===== src/rtl/ctrl_decode_queue_pkg.sv =====
// Shared types for the per-core decode queue: opcode/funct encodings, control-word fields
// and the HALT instruction word.
package ctrl_decode_queue_pkg;

    localparam logic [31:0] HALT_WORD = 32'hFFFFFFFF;

    typedef enum logic [5:0] {
        OP_RTYPE = 6'b000000,
        OP_J     = 6'b000010,
        OP_JAL   = 6'b000011,
        OP_BEQ   = 6'b000100,
        OP_BNE   = 6'b000101,
        OP_ADDI  = 6'b001000,
        OP_ADDIU = 6'b001001,
        OP_SLTI  = 6'b001010,
        OP_SLTIU = 6'b001011,
        OP_ANDI  = 6'b001100,
        OP_ORI   = 6'b001101,
        OP_XORI  = 6'b001110,
        OP_LUI   = 6'b001111,
        OP_LW    = 6'b100011,
        OP_SW    = 6'b101011,
        OP_LL    = 6'b110000,
        OP_SC    = 6'b111000,
        OP_HALT  = 6'b111111
    } opcode_t;

    typedef enum logic [5:0] {
        FN_SLL  = 6'b000000,
        FN_SRL  = 6'b000010,
        FN_JR   = 6'b001000,
        FN_ADD  = 6'b100000,
        FN_ADDU = 6'b100001,
        FN_SUB  = 6'b100010,
        FN_SUBU = 6'b100011,
        FN_AND  = 6'b100100,
        FN_OR   = 6'b100101,
        FN_XOR  = 6'b100110,
        FN_NOR  = 6'b100111,
        FN_SLT  = 6'b101010,
        FN_SLTU = 6'b101011
    } funct_t;

    typedef enum logic [2:0] {NO_JUMP, JUMP, JUMP_REG, BR_EQ, BR_NE} jump_t;
    typedef enum logic [1:0] {RD_RT, RD_RD, RD_RA} regdst_t;
    typedef enum logic [2:0] {SRC_RT, SRC_SIGN, SRC_ZERO, SRC_LUI, SRC_SHAMT} alusrc_t;
    typedef enum logic [3:0] {
        ALU_SLL, ALU_SRL, ALU_ADD, ALU_SUB, ALU_AND,
        ALU_OR, ALU_XOR, ALU_NOR, ALU_SLT, ALU_SLTU
    } aluop_t;

    typedef struct packed {
        jump_t   jump;
        regdst_t regdst;
        logic    regwen;
        alusrc_t alusrc;
        aluop_t  aluop;
        logic    memtoreg;
        logic    pctoreg;
        logic    memwrite;
        logic    careof;
        logic    atomic;
        logic    halt;
        logic    care_rt;
    } ctrl_word_t;

    function automatic logic is_halt_word(input logic [31:0] w);
        return w == HALT_WORD;
    endfunction

endpackage


===== src/rtl/ctrl_decode_queue_control_decoder.sv =====
// Purely combinational instruction -> control word decoder. Unknown opcodes and unknown
// R-type functs decode to the all-zero (NOP) control word.
module control_decoder
    import ctrl_decode_queue_pkg::*;
(
    input  logic [31:0] instr_i,
    output ctrl_word_t  ctrl_o
);

    opcode_t opcode;
    funct_t  funct;

    assign opcode = opcode_t'(instr_i[31:26]);
    assign funct  = funct_t'(instr_i[5:0]);

    always_comb begin
        ctrl_o = '0;
        case (opcode)
            OP_RTYPE: begin
                ctrl_o.regwen  = 1'b1;
                ctrl_o.regdst  = RD_RD;
                ctrl_o.care_rt = 1'b1;
                case (funct)
                    FN_SLL:  begin ctrl_o.aluop = ALU_SLL; ctrl_o.alusrc = SRC_SHAMT; end
                    FN_SRL:  begin ctrl_o.aluop = ALU_SRL; ctrl_o.alusrc = SRC_SHAMT; end
                    FN_JR:   begin
                        ctrl_o.jump   = JUMP_REG;
                        ctrl_o.regwen = 1'b0;
                        ctrl_o.regdst = RD_RT;
                    end
                    FN_ADD:  begin ctrl_o.aluop = ALU_ADD; ctrl_o.careof = 1'b1; end
                    FN_ADDU: ctrl_o.aluop = ALU_ADD;
                    FN_SUB:  begin ctrl_o.aluop = ALU_SUB; ctrl_o.careof = 1'b1; end
                    FN_SUBU: ctrl_o.aluop = ALU_SUB;
                    FN_AND:  ctrl_o.aluop = ALU_AND;
                    FN_OR:   ctrl_o.aluop = ALU_OR;
                    FN_XOR:  ctrl_o.aluop = ALU_XOR;
                    FN_NOR:  ctrl_o.aluop = ALU_NOR;
                    FN_SLT:  ctrl_o.aluop = ALU_SLT;
                    FN_SLTU: ctrl_o.aluop = ALU_SLTU;
                    default: ctrl_o = '0;
                endcase
            end
            OP_J:   ctrl_o.jump = JUMP;
            OP_JAL: begin
                ctrl_o.jump    = JUMP;
                ctrl_o.pctoreg = 1'b1;
                ctrl_o.regdst  = RD_RA;
                ctrl_o.regwen  = 1'b1;
            end
            OP_BEQ: begin ctrl_o.jump = BR_EQ; ctrl_o.aluop = ALU_SUB; ctrl_o.care_rt = 1'b1; end
            OP_BNE: begin ctrl_o.jump = BR_NE; ctrl_o.aluop = ALU_SUB; ctrl_o.care_rt = 1'b1; end
            OP_ADDI: begin
                ctrl_o.regwen = 1'b1; ctrl_o.alusrc = SRC_SIGN;
                ctrl_o.aluop  = ALU_ADD; ctrl_o.careof = 1'b1;
            end
            OP_ADDIU: begin ctrl_o.regwen = 1'b1; ctrl_o.alusrc = SRC_SIGN; ctrl_o.aluop = ALU_ADD;  end
            OP_SLTI:  begin ctrl_o.regwen = 1'b1; ctrl_o.alusrc = SRC_SIGN; ctrl_o.aluop = ALU_SLT;  end
            OP_SLTIU: begin ctrl_o.regwen = 1'b1; ctrl_o.alusrc = SRC_SIGN; ctrl_o.aluop = ALU_SLTU; end
            OP_ANDI:  begin ctrl_o.regwen = 1'b1; ctrl_o.alusrc = SRC_ZERO; ctrl_o.aluop = ALU_AND;  end
            OP_ORI:   begin ctrl_o.regwen = 1'b1; ctrl_o.alusrc = SRC_ZERO; ctrl_o.aluop = ALU_OR;   end
            OP_XORI:  begin ctrl_o.regwen = 1'b1; ctrl_o.alusrc = SRC_ZERO; ctrl_o.aluop = ALU_XOR;  end
            OP_LUI:   begin ctrl_o.regwen = 1'b1; ctrl_o.alusrc = SRC_LUI;  ctrl_o.aluop = ALU_OR;   end
            OP_LW, OP_LL: begin
                ctrl_o.regwen   = 1'b1;
                ctrl_o.memtoreg = 1'b1;
                ctrl_o.alusrc   = SRC_SIGN;
                ctrl_o.aluop    = ALU_ADD;
                ctrl_o.atomic   = (opcode == OP_LL);
            end
            OP_SW: begin
                ctrl_o.memwrite = 1'b1; ctrl_o.alusrc = SRC_SIGN;
                ctrl_o.aluop    = ALU_ADD; ctrl_o.care_rt = 1'b1;
            end
            // SC both stores rt and writes the success flag back into rt.
            OP_SC: begin
                ctrl_o.memwrite = 1'b1; ctrl_o.atomic   = 1'b1;
                ctrl_o.regwen   = 1'b1; ctrl_o.memtoreg = 1'b1;
                ctrl_o.alusrc   = SRC_SIGN; ctrl_o.aluop = ALU_ADD;
                ctrl_o.care_rt  = 1'b1;
            end
            OP_HALT: ctrl_o.halt = is_halt_word(instr_i);
            default: ctrl_o = '0;
        endcase
    end

endmodule


===== src/rtl/ctrl_decode_queue.sv =====
// Per-core decode queue with control decoder on the head entry and sticky HALT tracking.
// CTRL_PREDECODE_EN moves the decoder to the write side and stores control words per entry.
module ctrl_decode_queue
    import ctrl_decode_queue_pkg::*;
#(
    parameter int DEPTH = 4,
    parameter int IW    = 32
) (
    input  logic                       CLK,
    input  logic                       nRST,
    input  logic                       flush,
    input  logic                       in_valid,
    output logic                       in_ready,
    input  logic [IW-1:0]              in_instr,
    input  logic [IW-1:0]              in_pc,
    output logic                       out_valid,
    input  logic                       out_ready,
    output logic [IW-1:0]              out_instr,
    output logic [IW-1:0]              out_pc,
    output ctrl_word_t                 out_ctrl,
    output logic                       halted,
    output logic [$clog2(DEPTH+1)-1:0] count
);

    localparam int PW = $clog2(DEPTH);
    localparam int CW = $clog2(DEPTH+1);
    localparam logic [CW-1:0] FULL_C = CW'(DEPTH);

    logic [PW-1:0] wr_ptr_q, wr_ptr_d, rd_ptr_q, rd_ptr_d;
    logic [CW-1:0] count_q, count_d;
    logic          halt_seen_q, halt_seen_d;
    logic          halted_q, halted_d;
    logic          push, pop, head_valid;
    ctrl_word_t    head_ctrl;

    logic [IW-1:0] instr_mem [DEPTH];
    logic [IW-1:0] pc_mem    [DEPTH];

    assign head_valid = (count_q != '0);
    assign in_ready   = (count_q < FULL_C) && !halt_seen_q && !halted_q;
    assign push       = in_valid && in_ready && !flush;
    assign pop        = head_valid && out_ready;

    always_comb begin
        wr_ptr_d    = wr_ptr_q;
        rd_ptr_d    = rd_ptr_q;
        count_d     = count_q;
        halt_seen_d = halt_seen_q;
        halted_d    = halted_q;
        if (flush) begin
            wr_ptr_d    = '0;
            rd_ptr_d    = '0;
            count_d     = '0;
            halt_seen_d = 1'b0;
        end else begin
            if (push) begin
                wr_ptr_d = wr_ptr_q + PW'(1);
                if (is_halt_word(in_instr[31:0]))
                    halt_seen_d = 1'b1;
            end
            if (pop)
                rd_ptr_d = rd_ptr_q + PW'(1);
            if (push && !pop)
                count_d = count_q + CW'(1);
            else if (pop && !push)
                count_d = count_q - CW'(1);
        end
        // A popped HALT has reached execute, so it counts even under flush.
        if (pop && head_ctrl.halt)
            halted_d = 1'b1;
    end

    always_ff @(posedge CLK or negedge nRST) begin
        if (!nRST) begin
            wr_ptr_q    <= '0;
            rd_ptr_q    <= '0;
            count_q     <= '0;
            halt_seen_q <= 1'b0;
            halted_q    <= 1'b0;
        end else begin
            wr_ptr_q    <= wr_ptr_d;
            rd_ptr_q    <= rd_ptr_d;
            count_q     <= count_d;
            halt_seen_q <= halt_seen_d;
            halted_q    <= halted_d;
        end
    end

    always_ff @(posedge CLK) begin
        if (push) begin
            instr_mem[wr_ptr_q] <= in_instr;
            pc_mem[wr_ptr_q]    <= in_pc;
        end
    end

`ifdef CTRL_PREDECODE_EN
    ctrl_word_t ctrl_mem [DEPTH];
    ctrl_word_t in_ctrl;

    control_decoder u_decoder (
        .instr_i (in_instr[31:0]),
        .ctrl_o  (in_ctrl)
    );

    always_ff @(posedge CLK) begin
        if (push)
            ctrl_mem[wr_ptr_q] <= in_ctrl;
    end

    assign head_ctrl = ctrl_mem[rd_ptr_q];
`else
    logic [IW-1:0] head_instr;

    assign head_instr = instr_mem[rd_ptr_q];

    control_decoder u_decoder (
        .instr_i (head_instr[31:0]),
        .ctrl_o  (head_ctrl)
    );
`endif

    // Storage is not reset, so every head-facing output is gated by occupancy.
    assign out_valid = head_valid;
    assign out_instr = head_valid ? instr_mem[rd_ptr_q] : '0;
    assign out_pc    = head_valid ? pc_mem[rd_ptr_q]    : '0;
    assign out_ctrl  = head_valid ? head_ctrl           : '0;
    assign halted    = halted_q;
    assign count     = count_q;

endmodule

===== config.mk =====
export PLATFORM = asap7
export DESIGN_NAME = ctrl_decode_queue
export DESIGN_NICKNAME = d
export VERILOG_FILES = /design/src/rtl/ctrl_decode_queue_pkg.sv /design/src/rtl/ctrl_decode_queue_control_decoder.sv /design/src/rtl/ctrl_decode_queue.sv
export SDC_FILE = /design/constraint.sdc
export NUM_CORES = 1
export LEC_CHECK = 0
export BUFFER_PORTS_ARGS = -buffer_cell BUFx2_ASAP7_75t_R
export CAP_MARGIN = 20
export CELL_PAD_IN_SITES_DETAIL_PLACEMENT = 1
export CELL_PAD_IN_SITES_GLOBAL_PLACEMENT = 1
export CORE_ASPECT_RATIO = 1.25
export CORE_MARGIN = 1
export CORE_UTILIZATION = 40
export CORNER = TC
export DETAILED_ROUTE_END_ITERATION = 6
export PLACE_DENSITY_LB_ADDON = 0.15
export SYNTH_ARGS = -nofsm -noshare
export SYNTH_HDL_FRONTEND = slang
export SYNTH_SLANG_ARGS = --single-unit

===== constraint.sdc =====
# times in ps, capacitances in fF
create_clock -name CLK -period 380 [get_ports CLK]
set_clock_uncertainty 5 [all_clocks]
set_input_delay 19 -clock CLK [delete_from_list [all_inputs] [get_ports CLK]]
set_output_delay 19 -clock CLK [all_outputs]
set_load 2 [all_outputs]

==> results of run 1 <==
routing by layer:
layer / share of wire (%) / wire [µm] / track usage (%) / vias to the layer above
M4: 6.2 / 310 / 1.786 / 118
M2: 39 / 1976 / 21.91 / 8041
M5: 2.6 / 129 / 2.005 / 0
M6: 0 / 0 / 0 / 0
M3: 52 / 2612 / 22.77 / 605
M1: - / - / - / 5804
M7: 0 / 0 / 0 / -
final timing paths:
path | end | start | cells past startpoint
worst max-delay path | out_ctrl[0] | rd_ptr_q[0]$_DFFE_PN0P_ | 9
worst min-delay path | pc_mem[0][12]$_DFFE_PP_ | in_pc[12] | 5
worst max register to register | pc_mem[0][24]$_DFFE_PP_ | count[2]$_DFFE_PN0P_ | 7
worst min register to register | instr_mem[3][7]$_DFFE_PP_ | instr_mem[3][7]$_DFFE_PP_ | 2
max in group asynchronous | halted$_DFFE_PN0P_ | nRST | 8
min in group asynchronous | wr_ptr_q[0]$_DFFE_PN0P_ | nRST | 7
timing repair:
item,4_1_cts,5_1_grt
pin swaps,4,39
setup endpoints to repair,55,64
resized for setup,43,136
hold buffers,270,0
setup buffers,4,21
gates cloned,2,18
endpoints found under the hold margin,274,0
where the power goes:
group	internal [mW]	switching (mW)
Sequential	1.58	0.338
Clock	0.323	0.303
Combinational	1.68	1.32
Total	3.59	1.96
registers in the layout (all words and copies together), names as in the netlist:
name	flops
pc_mem	128
halt_seen_q	1
wr_ptr_q	2
rd_ptr_q	2
halted	1
count	3
instr_mem	128
per-stage QoR:
| step | hold slack (ps) | setup WS [ps] | cell area, µm² |
|---|---|---|---|
| finish | 3.812 | -79.36 | 238.7 |
| global route | 1.106 | -86.92 | 238.7 |
| CTS | 0.05092 | -75.97 | 227.5 |
| detailed placement | 18.65 | 10.35 | 199.5 |
| global placement | 18.07 | 12.37 | 199.5 |
| floorplan | -7.163 | 40.26 | 186.2 |
layout by cell type (no fill, tap or decap), types with 4 or more instances in the layout:
| cell | netlist | layout |
|---|---|---|
| AND2x2 | 31 | 31 |
| AND3x1 | 17 | 13 |
| AND4x1 | 20 | 19 |
| AND5x1 | 7 | 6 |
| AO21x1 | 275 | 274 |
| BUFx10 | 0 | 5 |
| BUFx12f | 3 | 19 |
| BUFx16f | 0 | 19 |
| BUFx2 | 103 | 393 |
| BUFx3 | 6 | 51 |
| BUFx4f | 0 | 4 |
| BUFx6f | 2 | 42 |
| BUFx8 | 0 | 6 |
| DFFASRHQNx1 | 9 | 9 |
| DFFHQNx1 | 256 | 256 |
| INVx1 | 129 | 126 |
| NAND2x1 | 125 | 103 |
| NAND2x2 | 0 | 22 |
| NOR2x1 | 271 | 270 |
| OA211x2 | 121 | 121 |
| OA21x2 | 48 | 48 |
| OA22x2 | 6 | 6 |
| OAI21x1 | 11 | 11 |
| OR2x2 | 21 | 17 |
| OR2x6 | 0 | 4 |
| OR3x1 | 6 | 6 |
| TIEHIx1 | 1 | 9 |
| XNOR2x2 | 5 | 5 |
critical path, stage by stage (launching register included):
cell and delay, ps:
DFFASRHQNx1 62, BUFx3 24, BUFx10 25, NAND2x1 10, OA211x2 41, OR4x1 50, OR5x1 60, AOI21x1 28
OR4x2 25, BUFx3 18
cells by family after synthesis:
| group | Yosys count | share of synthesized area [%] |
|---|---|---|
| and+or+nand+nor | 507 | 24.31 |
| AOI/OAI and AO/OA | 472 | 25.18 |
| DFF | 265 | 42.00 |
| buffers and inverters | 243 | 7.939 |
| xor gates and xnor gates | 5 | 0.4315 |
| adders and majority gates | 1 | 0.1098 |
| other | 1 | 0.02353 |
cell type report:
type	instances	area, µm²	area share (%)
multi-input cells	985	95.25	39.90
flip-flops and latches	265	78.06	32.70
repair buffers	517	47.87	20.05
clock buffers	24	5.861	2.455
inverters	129	5.701	2.388
well taps	176	5.132	2.150
tie cells	9	0.3937	0.1649
clock inverters	4	0.3791	0.1588
repair inverters	1	0.05832	0.02443
==> impl_metrics.env, run 1 <==
export IMPL_status="finished with violations"
export IMPL_violations="negative setup slack"
export IMPL_firstDrtPassIters=4
export IMPL_power_leakage_nw=220.1
export IMPL_ys_ff_latch=265
export IMPL_grt_max_degree=105
export IMPL_timing_hold_violations_final=0
export IMPL_vias_per_cell=6.904
export IMPL_vias=14568
export IMPL_drt_iter0_drc=223
export IMPL_grt_pass1_wl_um=7245
export IMPL_power_total_mw=5.542
export IMPL_critical_path_class="reg -> out"
export IMPL_clkLatencyLatePin_ps=89
export IMPL_synth_area_um2=185.9
export IMPL_cap_violations=0
export IMPL_hp_class="in -> reg"
export IMPL_clockRootBuffer="BUFx8"
export IMPL_avgSynthCellArea_um2=0.1244
export IMPL_ys_warn_count=1
export IMPL_die_h_um=26.10
export IMPL_place_inst=1767
export IMPL_drive_gt1_share_pct=42.19
export IMPL_pwr_density_cell_nw_per_um2=23220
export IMPL_timing_slew_headroom_pct=55.53
export IMPL_initial_core_util_pct=40.69
export IMPL_cts_max_level=1
export IMPL_finalCriticalPeriod_ps=459.4
export IMPL_cts_buffer_depth=3
export IMPL_post_route_util_pct=52.26
export IMPL_synth_top_area_cell="DFFHQNx1"
export IMPL_place_gp_congestion=0.5804
export IMPL_routed_wl_um=5029
export IMPL_required_ps=356
export IMPL_grtUsageTotal_pct=10.09
export IMPL_antenna_cells=0
export IMPL_place_hpwl_um=3090
export IMPL_die_area_um2=555.4
export IMPL_yosysSeqAreaShare_pct=42.00
export IMPL_grt_pass1_vias=13958
export IMPL_synth_area_top_cells="DFFHQNx1 (40%), AO21x1 (13%), NOR2x1 (13%)"
export IMPL_floorplan_die_width_um=21.28
export IMPL_routedWlPerCell_um=2.383
export IMPL_postSynthCellCount=1494
export IMPL_cts_buffers=16
export IMPL_setup_tns_ps=-1627
export IMPL_grt_overflow=0
export IMPL_synthDistinctLibCells=34
export IMPL_synthTopCellsByCount="AO21x1 (275), NOR2x1 (271), DFFHQNx1 (256), INVx1 (129), NAND2x1 (125)"
export IMPL_cts_sinks=265
export IMPL_worst_setup_path_end_kind="output pin"
export IMPL_rsz0062_at_grt="yes"
export IMPL_drc_errors=0
export IMPL_cts_tree="built"
export IMPL_n_fill_cell=3204
export IMPL_async_flop_share_pct=3.396
export IMPL_io_pins=159
export IMPL_r2r_slack_ps=17
export IMPL_core_um2=456.8
export IMPL_fin_nets=1994
export IMPL_synth_top_area_share_pct=40.17
export IMPL_critPathMaxFanout=15
export IMPL_area_delta_synth_final_pct=28.44
export IMPL_setup_ws_ps=-79.36
export IMPL_ys_flop_type="DFFHQNx1"
export IMPL_start_kind="flop"
export IMPL_place_port_buffers=158
export IMPL_final_cell_count_no_fill=2110
export IMPL_peakVddDrop_mv=5.477
export IMPL_clkTransAtPathRegs_ps=20
export IMPL_rows=88
export IMPL_slew_viol_final=0
export IMPL_fmax_mhz=2177
export IMPL_worst_pin_slew_ps=142.3
export IMPL_period_share_pct=120.9
export IMPL_yosysMostFrequentCell="AO21x1"
export IMPL_ant_nets=0
export IMPL_crit_arrival_ps=435
export IMPL_setup_viol=58
(Power assumes the default switching activity.)
==> run 2, diff against run 1 <==
--- a/config.mk
+++ b/config.mk
@@ -5,9 +5,10 @@
 export SDC_FILE = /design/constraint.sdc
 export NUM_CORES = 1
 export LEC_CHECK = 0
+export ABC_AREA = 1
 export BUFFER_PORTS_ARGS = -buffer_cell BUFx2_ASAP7_75t_R
 export CAP_MARGIN = 20
-export CELL_PAD_IN_SITES_DETAIL_PLACEMENT = 1
+export CELL_PAD_IN_SITES_DETAIL_PLACEMENT = 0
 export CELL_PAD_IN_SITES_GLOBAL_PLACEMENT = 1
 export CORE_ASPECT_RATIO = 1.25
 export CORE_MARGIN = 1
==> run 2 against run 1 <==
Effect of this change:
- the run still ends with negative setup slack unresolved
- sequential power shrank 57%
- clock power grew 9.6%
- global-route usage shrank 0.23 points
- final cell count shrank 0.14%
- hold slack lost 1.4 ps
- maximum frequency grew 4.4%
- power shrank 48%
- routed wire length shrank 6.2%
- non-clock buffer count grew 15
- final area grew 1.4%
- flip-flop and latch count is the same
- first-iteration DRC count shrank 14%
==> impl_metrics.env, run 2 <==
export IMPL_layout_common_cells="BUFx2 (376), NOR2x1 (282), AO21x1 (270)"
export IMPL_worstReg2RegStart="count[2]$_DFFE_PN0P_"
export IMPL_cts_max_level=1
export IMPL_drt_iter0_drc=191
export IMPL_area_delta_synth_final_pct=28.41
export IMPL_avgSynthCellArea_um2=0.1284
export IMPL_postSynthCellCount=1468
export IMPL_grt_max_degree=87
export IMPL_critical_path_class="reg -> out"
export IMPL_required_ps=356
export IMPL_clkTransAtPathRegs_ps=19
export IMPL_period_share_pct=115.8
export IMPL_clkLatencyLatePin_ps=86
export IMPL_status="finished with violations"
export IMPL_cts_sinks=265
export IMPL_grt_overflow=0
export IMPL_ys_ff_latch=265
export IMPL_worst_setup_path_end_kind="output pin"
export IMPL_critPathMaxFanout=8
export IMPL_synth_top_area_cell="DFFHQNx1"
export IMPL_routedWlPerCell_um=2.238
export IMPL_place_port_buffers=158
export IMPL_crit_top_cell="NOR2x1"
export IMPL_timing_slew_headroom_pct=56.12
export IMPL_holdPathEnd="halted$_DFFE_PN0P_"
export IMPL_swShare_pct=36.26
export IMPL_vias_per_cell=6.835
export IMPL_ys_warn_count=1
export IMPL_vias=14401
export IMPL_violations="negative setup slack"
export IMPL_drive_gt1_share_pct=39.04
export IMPL_r2r_slack_ps=14
export IMPL_yosysSeqAreaShare_pct=41.42
export IMPL_fin_nets=1989
export IMPL_place_gp_congestion=0.5373
export IMPL_hp_start="out_ready"
export IMPL_synthTopCellsByCount="NOR2x1 (292), AO21x1 (270), DFFHQNx1 (256), NAND2x1 (164), OA21x2 (133)"
export IMPL_io_pins=159
export IMPL_n_fill_cell=2547
export IMPL_fmax_mhz=2272
export IMPL_place_inst=1744
export IMPL_place_hpwl_um=2668
export IMPL_synth_top_area_share_pct=39.61
export IMPL_die_area_um2=562.4
export IMPL_setup_tns_ps=-1267
export IMPL_synthDistinctLibCells=36
export IMPL_rr_endpoint="instr_mem[3][26]$_DFFE_PP_"
export IMPL_grt_pass1_wl_um=7167
export IMPL_hp_class="in -> reg"
export IMPL_cap_violations=0
export IMPL_cts_buffer_depth=3
export IMPL_path_cells="BUFx6f > INVx8 > BUFx12f > NOR2x1 > NOR2x1 > NOR2x1 > BUFx3 > NOR2x1 > AND2x2 > NAND2x1 > NAND2x1 > OAI21x1 > NAND2x1 > BUFx3"
export IMPL_crit_arrival_ps=416
export IMPL_ys_flop_type="DFFHQNx1"
export IMPL_pwr_density_cell_nw_per_um2=11900
export IMPL_die_h_um=26.27
export IMPL_grtUsageTotal_pct=9.851
export IMPL_ant_nets=0
export IMPL_routed_wl_um=4715
export IMPL_holdPathStages=6
export IMPL_final_cell_count_no_fill=2107
export IMPL_setup_ws_ps=-60.21
export IMPL_yosysMostFrequentCell="NOR2x1"
export IMPL_power_internal_mw=1.836
export IMPL_setup_viol=53
export IMPL_synth_area_um2=188.4
export IMPL_cts_tree="built"
export IMPL_timing_hold_violations_final=0
export IMPL_synth_area_top_cells="DFFHQNx1 (40%), NOR2x1 (14%), AO21x1 (13%)"
export IMPL_crit_slowest_cell="DFFASRHQNx1"
export IMPL_reg2reg_depth=8
export IMPL_p_clk_share_pct=23.8
export IMPL_grt_pass1_vias=13382
export IMPL_layout_commonest_cell="BUFx2"
export IMPL_finalCriticalPeriod_ps=440.2
export IMPL_initial_core_util_pct=40.45
export IMPL_antenna_cells=0
export IMPL_async_flop_share_pct=3.396
export IMPL_dpl_cell_area_um2=203.2
export IMPL_slew_viol_final=0
export IMPL_rows=89
export IMPL_firstDrtPassIters=3
export IMPL_combPwrFrac_pct=47.4
export IMPL_cts_buffers=16
export IMPL_seqPwrFrac_pct=28.8
export IMPL_p_sw_mw=1.044
export IMPL_slowest_delay_ps=66
export IMPL_start_kind="flop"
export IMPL_power_total_mw=2.881
export IMPL_rsz0062_at_grt="yes"
export IMPL_hold_ws_ps=2.364
export IMPL_fin_area_um2=242.0
export IMPL_power_leakage_nw=254.5
export IMPL_peakVddDrop_mv=4.303
export IMPL_floorplan_die_width_um=21.41
export IMPL_clockRootBuffer="BUFx8"
export IMPL_worst_pin_slew_ps=140.4
export IMPL_core_um2=465.8
export IMPL_drc_errors=0
-- run 2: cell types whose count changed in the layout (fill, tap and decap cells not counted), moves of 25 or more --
cell and delta:
INVx1 -92, BUFx6f -25, NAND2x1 +57, OA211x2 -121
OA21x2 +85, BUFx3 +57, OAI21x1 +54, AOI21x1 +41
-- run 2: metal layers --
layer | track usage, % | share of wire [%] | wire [µm]
M7 | 0 | 0 | 0
M6 | 0 | 0 | 0
M5 | 2.075 | 2.6 | 122
M4 | 2.071 | 7.2 | 339
M3 | 20.58 | 49 | 2317
M2 | 23.00 | 41 | 1935
-- run 2: kinds of logic (layout without fill, tap and decap cells) --
family          after synthesis  count (layout)  share of synthesized area, %
compound gates              531             531                         27.94
simple gates                519             519                         24.81
flops                       265             265                         41.42
buf+inv                     150             603                         5.609
fa+ha+maj                     1               1                        0.1083
other cells                   1               9                       0.02321
xor+xnor                      1               1                       0.08511
-- run 2: final cells by class --
class	count	area (µm²)	share of cell area [%]
Sequential cell	265	78.06	32.26
Clock inverter	2	0.1895	0.07833
Timing Repair Buffer	532	47.97	19.82
Tie cell	9	0.3937	0.1627
Inverter	42	2.056	0.8496
Timing Repair inverter	1	0.1166	0.04820
Clock buffer	26	6.882	2.844
Tap cell	178	5.190	2.145
Multi-Input combinational cell	1052	101.1	41.79
-- run 2: worst max-delay path, delay by kind of cell, from the launching register on --
family,cells,cell delay [ps]
AO/OA/AOI/OAI,1,11
flip-flops,1,66
AND/OR/NAND/NOR,8,133
buffers and inverters,5,115
-- run 2: timing repair --
action | CTS | global route
resized for setup | 120 | 29
gates cloned | 11 | 4
pin swaps | 77 | 49
setup buffers | 36 | 18
hold buffers | 268 | 2
setup endpoints to repair | 72 | 86
endpoints found under the hold margin | 274 | 4
-- run 2: worst max-delay path by stage --
stage / startpoint / end / slack, ps / cells after the start
2_1_floorplan: rd_ptr_q[0]$_DFFE_PN0P_ / out_ctrl[14] / 52 / 10
3_3_place_gp: rd_ptr_q[0]$_DFFE_PN0P_ / out_ctrl[14] / 6 / 9
3_5_place_dp: rd_ptr_q[0]$_DFFE_PN0P_ / out_ctrl[14] / 4 / 9
4_1_cts: rd_ptr_q[0]$_DFFE_PN0P_ / out_ctrl[7] / -57 / 14
5_1_grt: rd_ptr_q[0]$_DFFE_PN0P_ / out_ctrl[7] / -80 / 14
6_report: rd_ptr_q[0]$_DFFE_PN0P_ / out_ctrl[7] / -60 / 14
-- run 2: power by group through the flow --
stage          clock [mW]  sequential [mW]  combinational (mW)
2_1_floorplan           0            0.858               0.784
3_3_place_gp            0            0.860                1.12
3_5_place_dp            0            0.860                1.11
4_1_cts             0.696            0.833                1.32
5_1_grt             0.718            0.828                1.43
6_report            0.685            0.830                1.37
-- run 2: through the flow --
stage          setup WS, ps  utilization (%)
6_report             -60.21            51.95
5_1_grt              -80.46            51.95
4_1_cts              -56.65            51.17
3_5_place_dp          4.488            43.62
3_3_place_gp          6.304            43.62
2_1_floorplan         52.19                -
==> run 3, diff against run 2 <==
--- a/config.mk
+++ b/config.mk
@@ -6,7 +6,6 @@
 export NUM_CORES = 1
 export LEC_CHECK = 0
 export ABC_AREA = 1
-export BUFFER_PORTS_ARGS = -buffer_cell BUFx2_ASAP7_75t_R
 export CAP_MARGIN = 20
 export CELL_PAD_IN_SITES_DETAIL_PLACEMENT = 0
 export CELL_PAD_IN_SITES_GLOBAL_PLACEMENT = 1
@@ -15,6 +14,7 @@
 export CORE_UTILIZATION = 40
 export CORNER = TC
 export DETAILED_ROUTE_END_ITERATION = 6
+export DONT_BUFFER_PORTS = 1
 export PLACE_DENSITY_LB_ADDON = 0.15
 export SYNTH_ARGS = -nofsm -noshare
 export SYNTH_HDL_FRONTEND = slang
==> run 3 against run 2 <==
Effect of this change:
- non-clock buffer count fell by 85
- highest routed layer unchanged
- utilization fell by 2.1 points
- critical path type unchanged
- the flow still finishes with violations (negative setup slack)
- hold slack improved by 2.9 ps
- sequential share of layout area rose by 1.4 points
- critical endpoint is now out_ctrl[14]
- clock power fell by 8.9%
- setup slack improved by 18 ps
- largest power group unchanged
- register-to-register slack got worse by 3 ps
- critical path depth fell by 5
- global-route usage fell by 0.48 points
- final cell count fell by 4.0%
- via count fell by 4.3%
- count of clock-buffer cells in the layout did not move
==> impl_metrics.env, run 3 (same netlist as run 2, synthesis figures left out) <==
export IMPL_place_gp_congestion=0.5527
export IMPL_clkLatencyLatePin_ps=86
export IMPL_wirelength_m2_um=1830
export IMPL_drc_errors=0
export IMPL_drt_iter0_drc=132
export IMPL_firstDrtPassIters=4
export IMPL_hp_class="in -> reg"
export IMPL_fin_area_um2=232.2
export IMPL_timing_hold_violations_final=0
export IMPL_rsz0062_at_grt="yes"
export IMPL_grt_pass1_vias=12881
export IMPL_cts_buffers=16
export IMPL_required_ps=356
export IMPL_cts_sinks=265
export IMPL_cts_max_level=1
export IMPL_m4_wirelength_um=324
export IMPL_cts_buffer_depth=3
export IMPL_cts_tree="built"
export IMPL_routed_wl_um=4499
export IMPL_period_share_pct=111.1
export IMPL_hold_ws_ps=5.254
export IMPL_core_um2=465.8
export IMPL_grt_max_degree=75
export IMPL_antenna_cells=0
export IMPL_wl_m3_um=2256
export IMPL_fmax_mhz=2369
export IMPL_grtUsageTotal_pct=9.374
export IMPL_fin_nets=1905
export IMPL_pwr_density_cell_nw_per_um2=10940
export IMPL_dp_slack_ps=-5.226
export IMPL_post_route_util_pct=49.85
export IMPL_grt_pass1_wl_um=6849
export IMPL_violations="negative setup slack"
export IMPL_place_port_buffers=0
export IMPL_timing_slew_headroom_pct=39.31
export IMPL_clockRootBuffer="BUFx8"
export IMPL_ant_nets=0
export IMPL_area_delta_synth_final_pct=23.24
export IMPL_drive_gt1_share_pct=36.15
export IMPL_clkTransAtPathRegs_ps=16
export IMPL_initial_core_util_pct=40.45
export IMPL_worst_setup_path_end_kind="output pin"
export IMPL_setup_viol=19
export IMPL_start_kind="flop"
export IMPL_peakVddDrop_mv=3.929
export IMPL_worst_pin_slew_ps=194.2
export IMPL_vias=13777
export IMPL_dpl_cell_area_um2=191.2
export IMPL_power_total_mw=2.541
export IMPL_grt_overflow=0
export IMPL_io_pins=159
export IMPL_critical_path_class="reg -> out"
export IMPL_vias_per_cell=6.810
export IMPL_die_area_um2=562.4
export IMPL_status="finished with violations"
export IMPL_layout_commonest_cell="BUFx2"
export IMPL_routedWlPerCell_um=2.224
export IMPL_critPathMaxFanout=8
export IMPL_place_inst=1583
export IMPL_setup_ws_ps=-42.18
export IMPL_finalCriticalPeriod_ps=422.2
export IMPL_slew_viol_final=0
export IMPL_floorplan_die_width_um=21.41
export IMPL_rows=89
export IMPL_setup_tns_ps=-484.3
export IMPL_cap_violations=0
export IMPL_die_h_um=26.27
export IMPL_final_cell_count_no_fill=2023
export IMPL_crit_arrival_ps=398
export IMPL_power_leakage_nw=239.5
export IMPL_place_hpwl_um=2648
export IMPL_layout_common_cells="BUFx2 (372), NOR2x1 (283), AO21x1 (270)"
[run 3: cell type report]
class                           instances  area, µm²
Fill cell                            2493      233.6
Multi-Input combinational cell       1052      101.1
Sequential cell                       265      78.06
Timing Repair Buffer                  447      38.93
Clock buffer                           26      6.065
Tap cell                              178      5.190
Inverter                               42      2.085
Tie cell                                9     0.3937
Timing Repair inverter                  2     0.2041
Clock inverter                          2     0.1895
[run 3: final timing paths]
kind                                    startpoint                       to  slack (ps)  cells past startpoint
min in group asynchronous                     nRST     count[0]$_DFFE_PN0P_          18                      7
min reg2reg                     halted$_DFFE_PN0P_       halted$_DFFE_PN0P_          56                      1
max                        rd_ptr_q[0]$_DFFE_PN0P_             out_ctrl[14]         -42                      9
max reg2reg                   count[2]$_DFFE_PN0P_   pc_mem[2][5]$_DFFE_PP_          11                     10
max in group asynchronous                     nRST     count[1]$_DFFE_PN0P_         301                      8
min                                      in_pc[18]  pc_mem[1][18]$_DFFE_PP_           5                      5
[run 3: critical path, stage by stage (launching register included)]
cell and delay (ps):
DFFASRHQNx1 60, BUFx6f 28, INVx8 14, BUFx6f 24, NOR2x1 13, OAI22x1 39, AND2x4 31, AND4x2 51
OAI21x1 26, NAND2x2 21
[run 3: timing repair]
| item | 4_1_cts | 5_1_grt |
|---|---|---|
| hold buffers | 332 | 36 |
| resized for setup | 45 | 26 |
| cloned | 6 | 2 |
| pin swaps | 22 | 60 |
| setup buffers | 29 | 8 |
| hold endpoints to repair | 274 | 51 |
| endpoints found under the setup margin | 67 | 59 |
[run 3: layer usage]
metal / GRT usage [%] / up-vias / part of all wire, %
M1: - / 5579 / -
M7: 0 / - / 0
M4: 2.514 / 85 / 7.2
M6: 0 / 0 / 0
M2: 21.08 / 7625 / 41
M5: 1.530 / 0 / 2.0
M3: 20.15 / 488 / 50
[run 3: where the power goes]
group          internal (mW)  switching, mW
registers              0.825        0.00328
logic                  0.412          0.675
clock network          0.329          0.295
total                   1.57          0.974
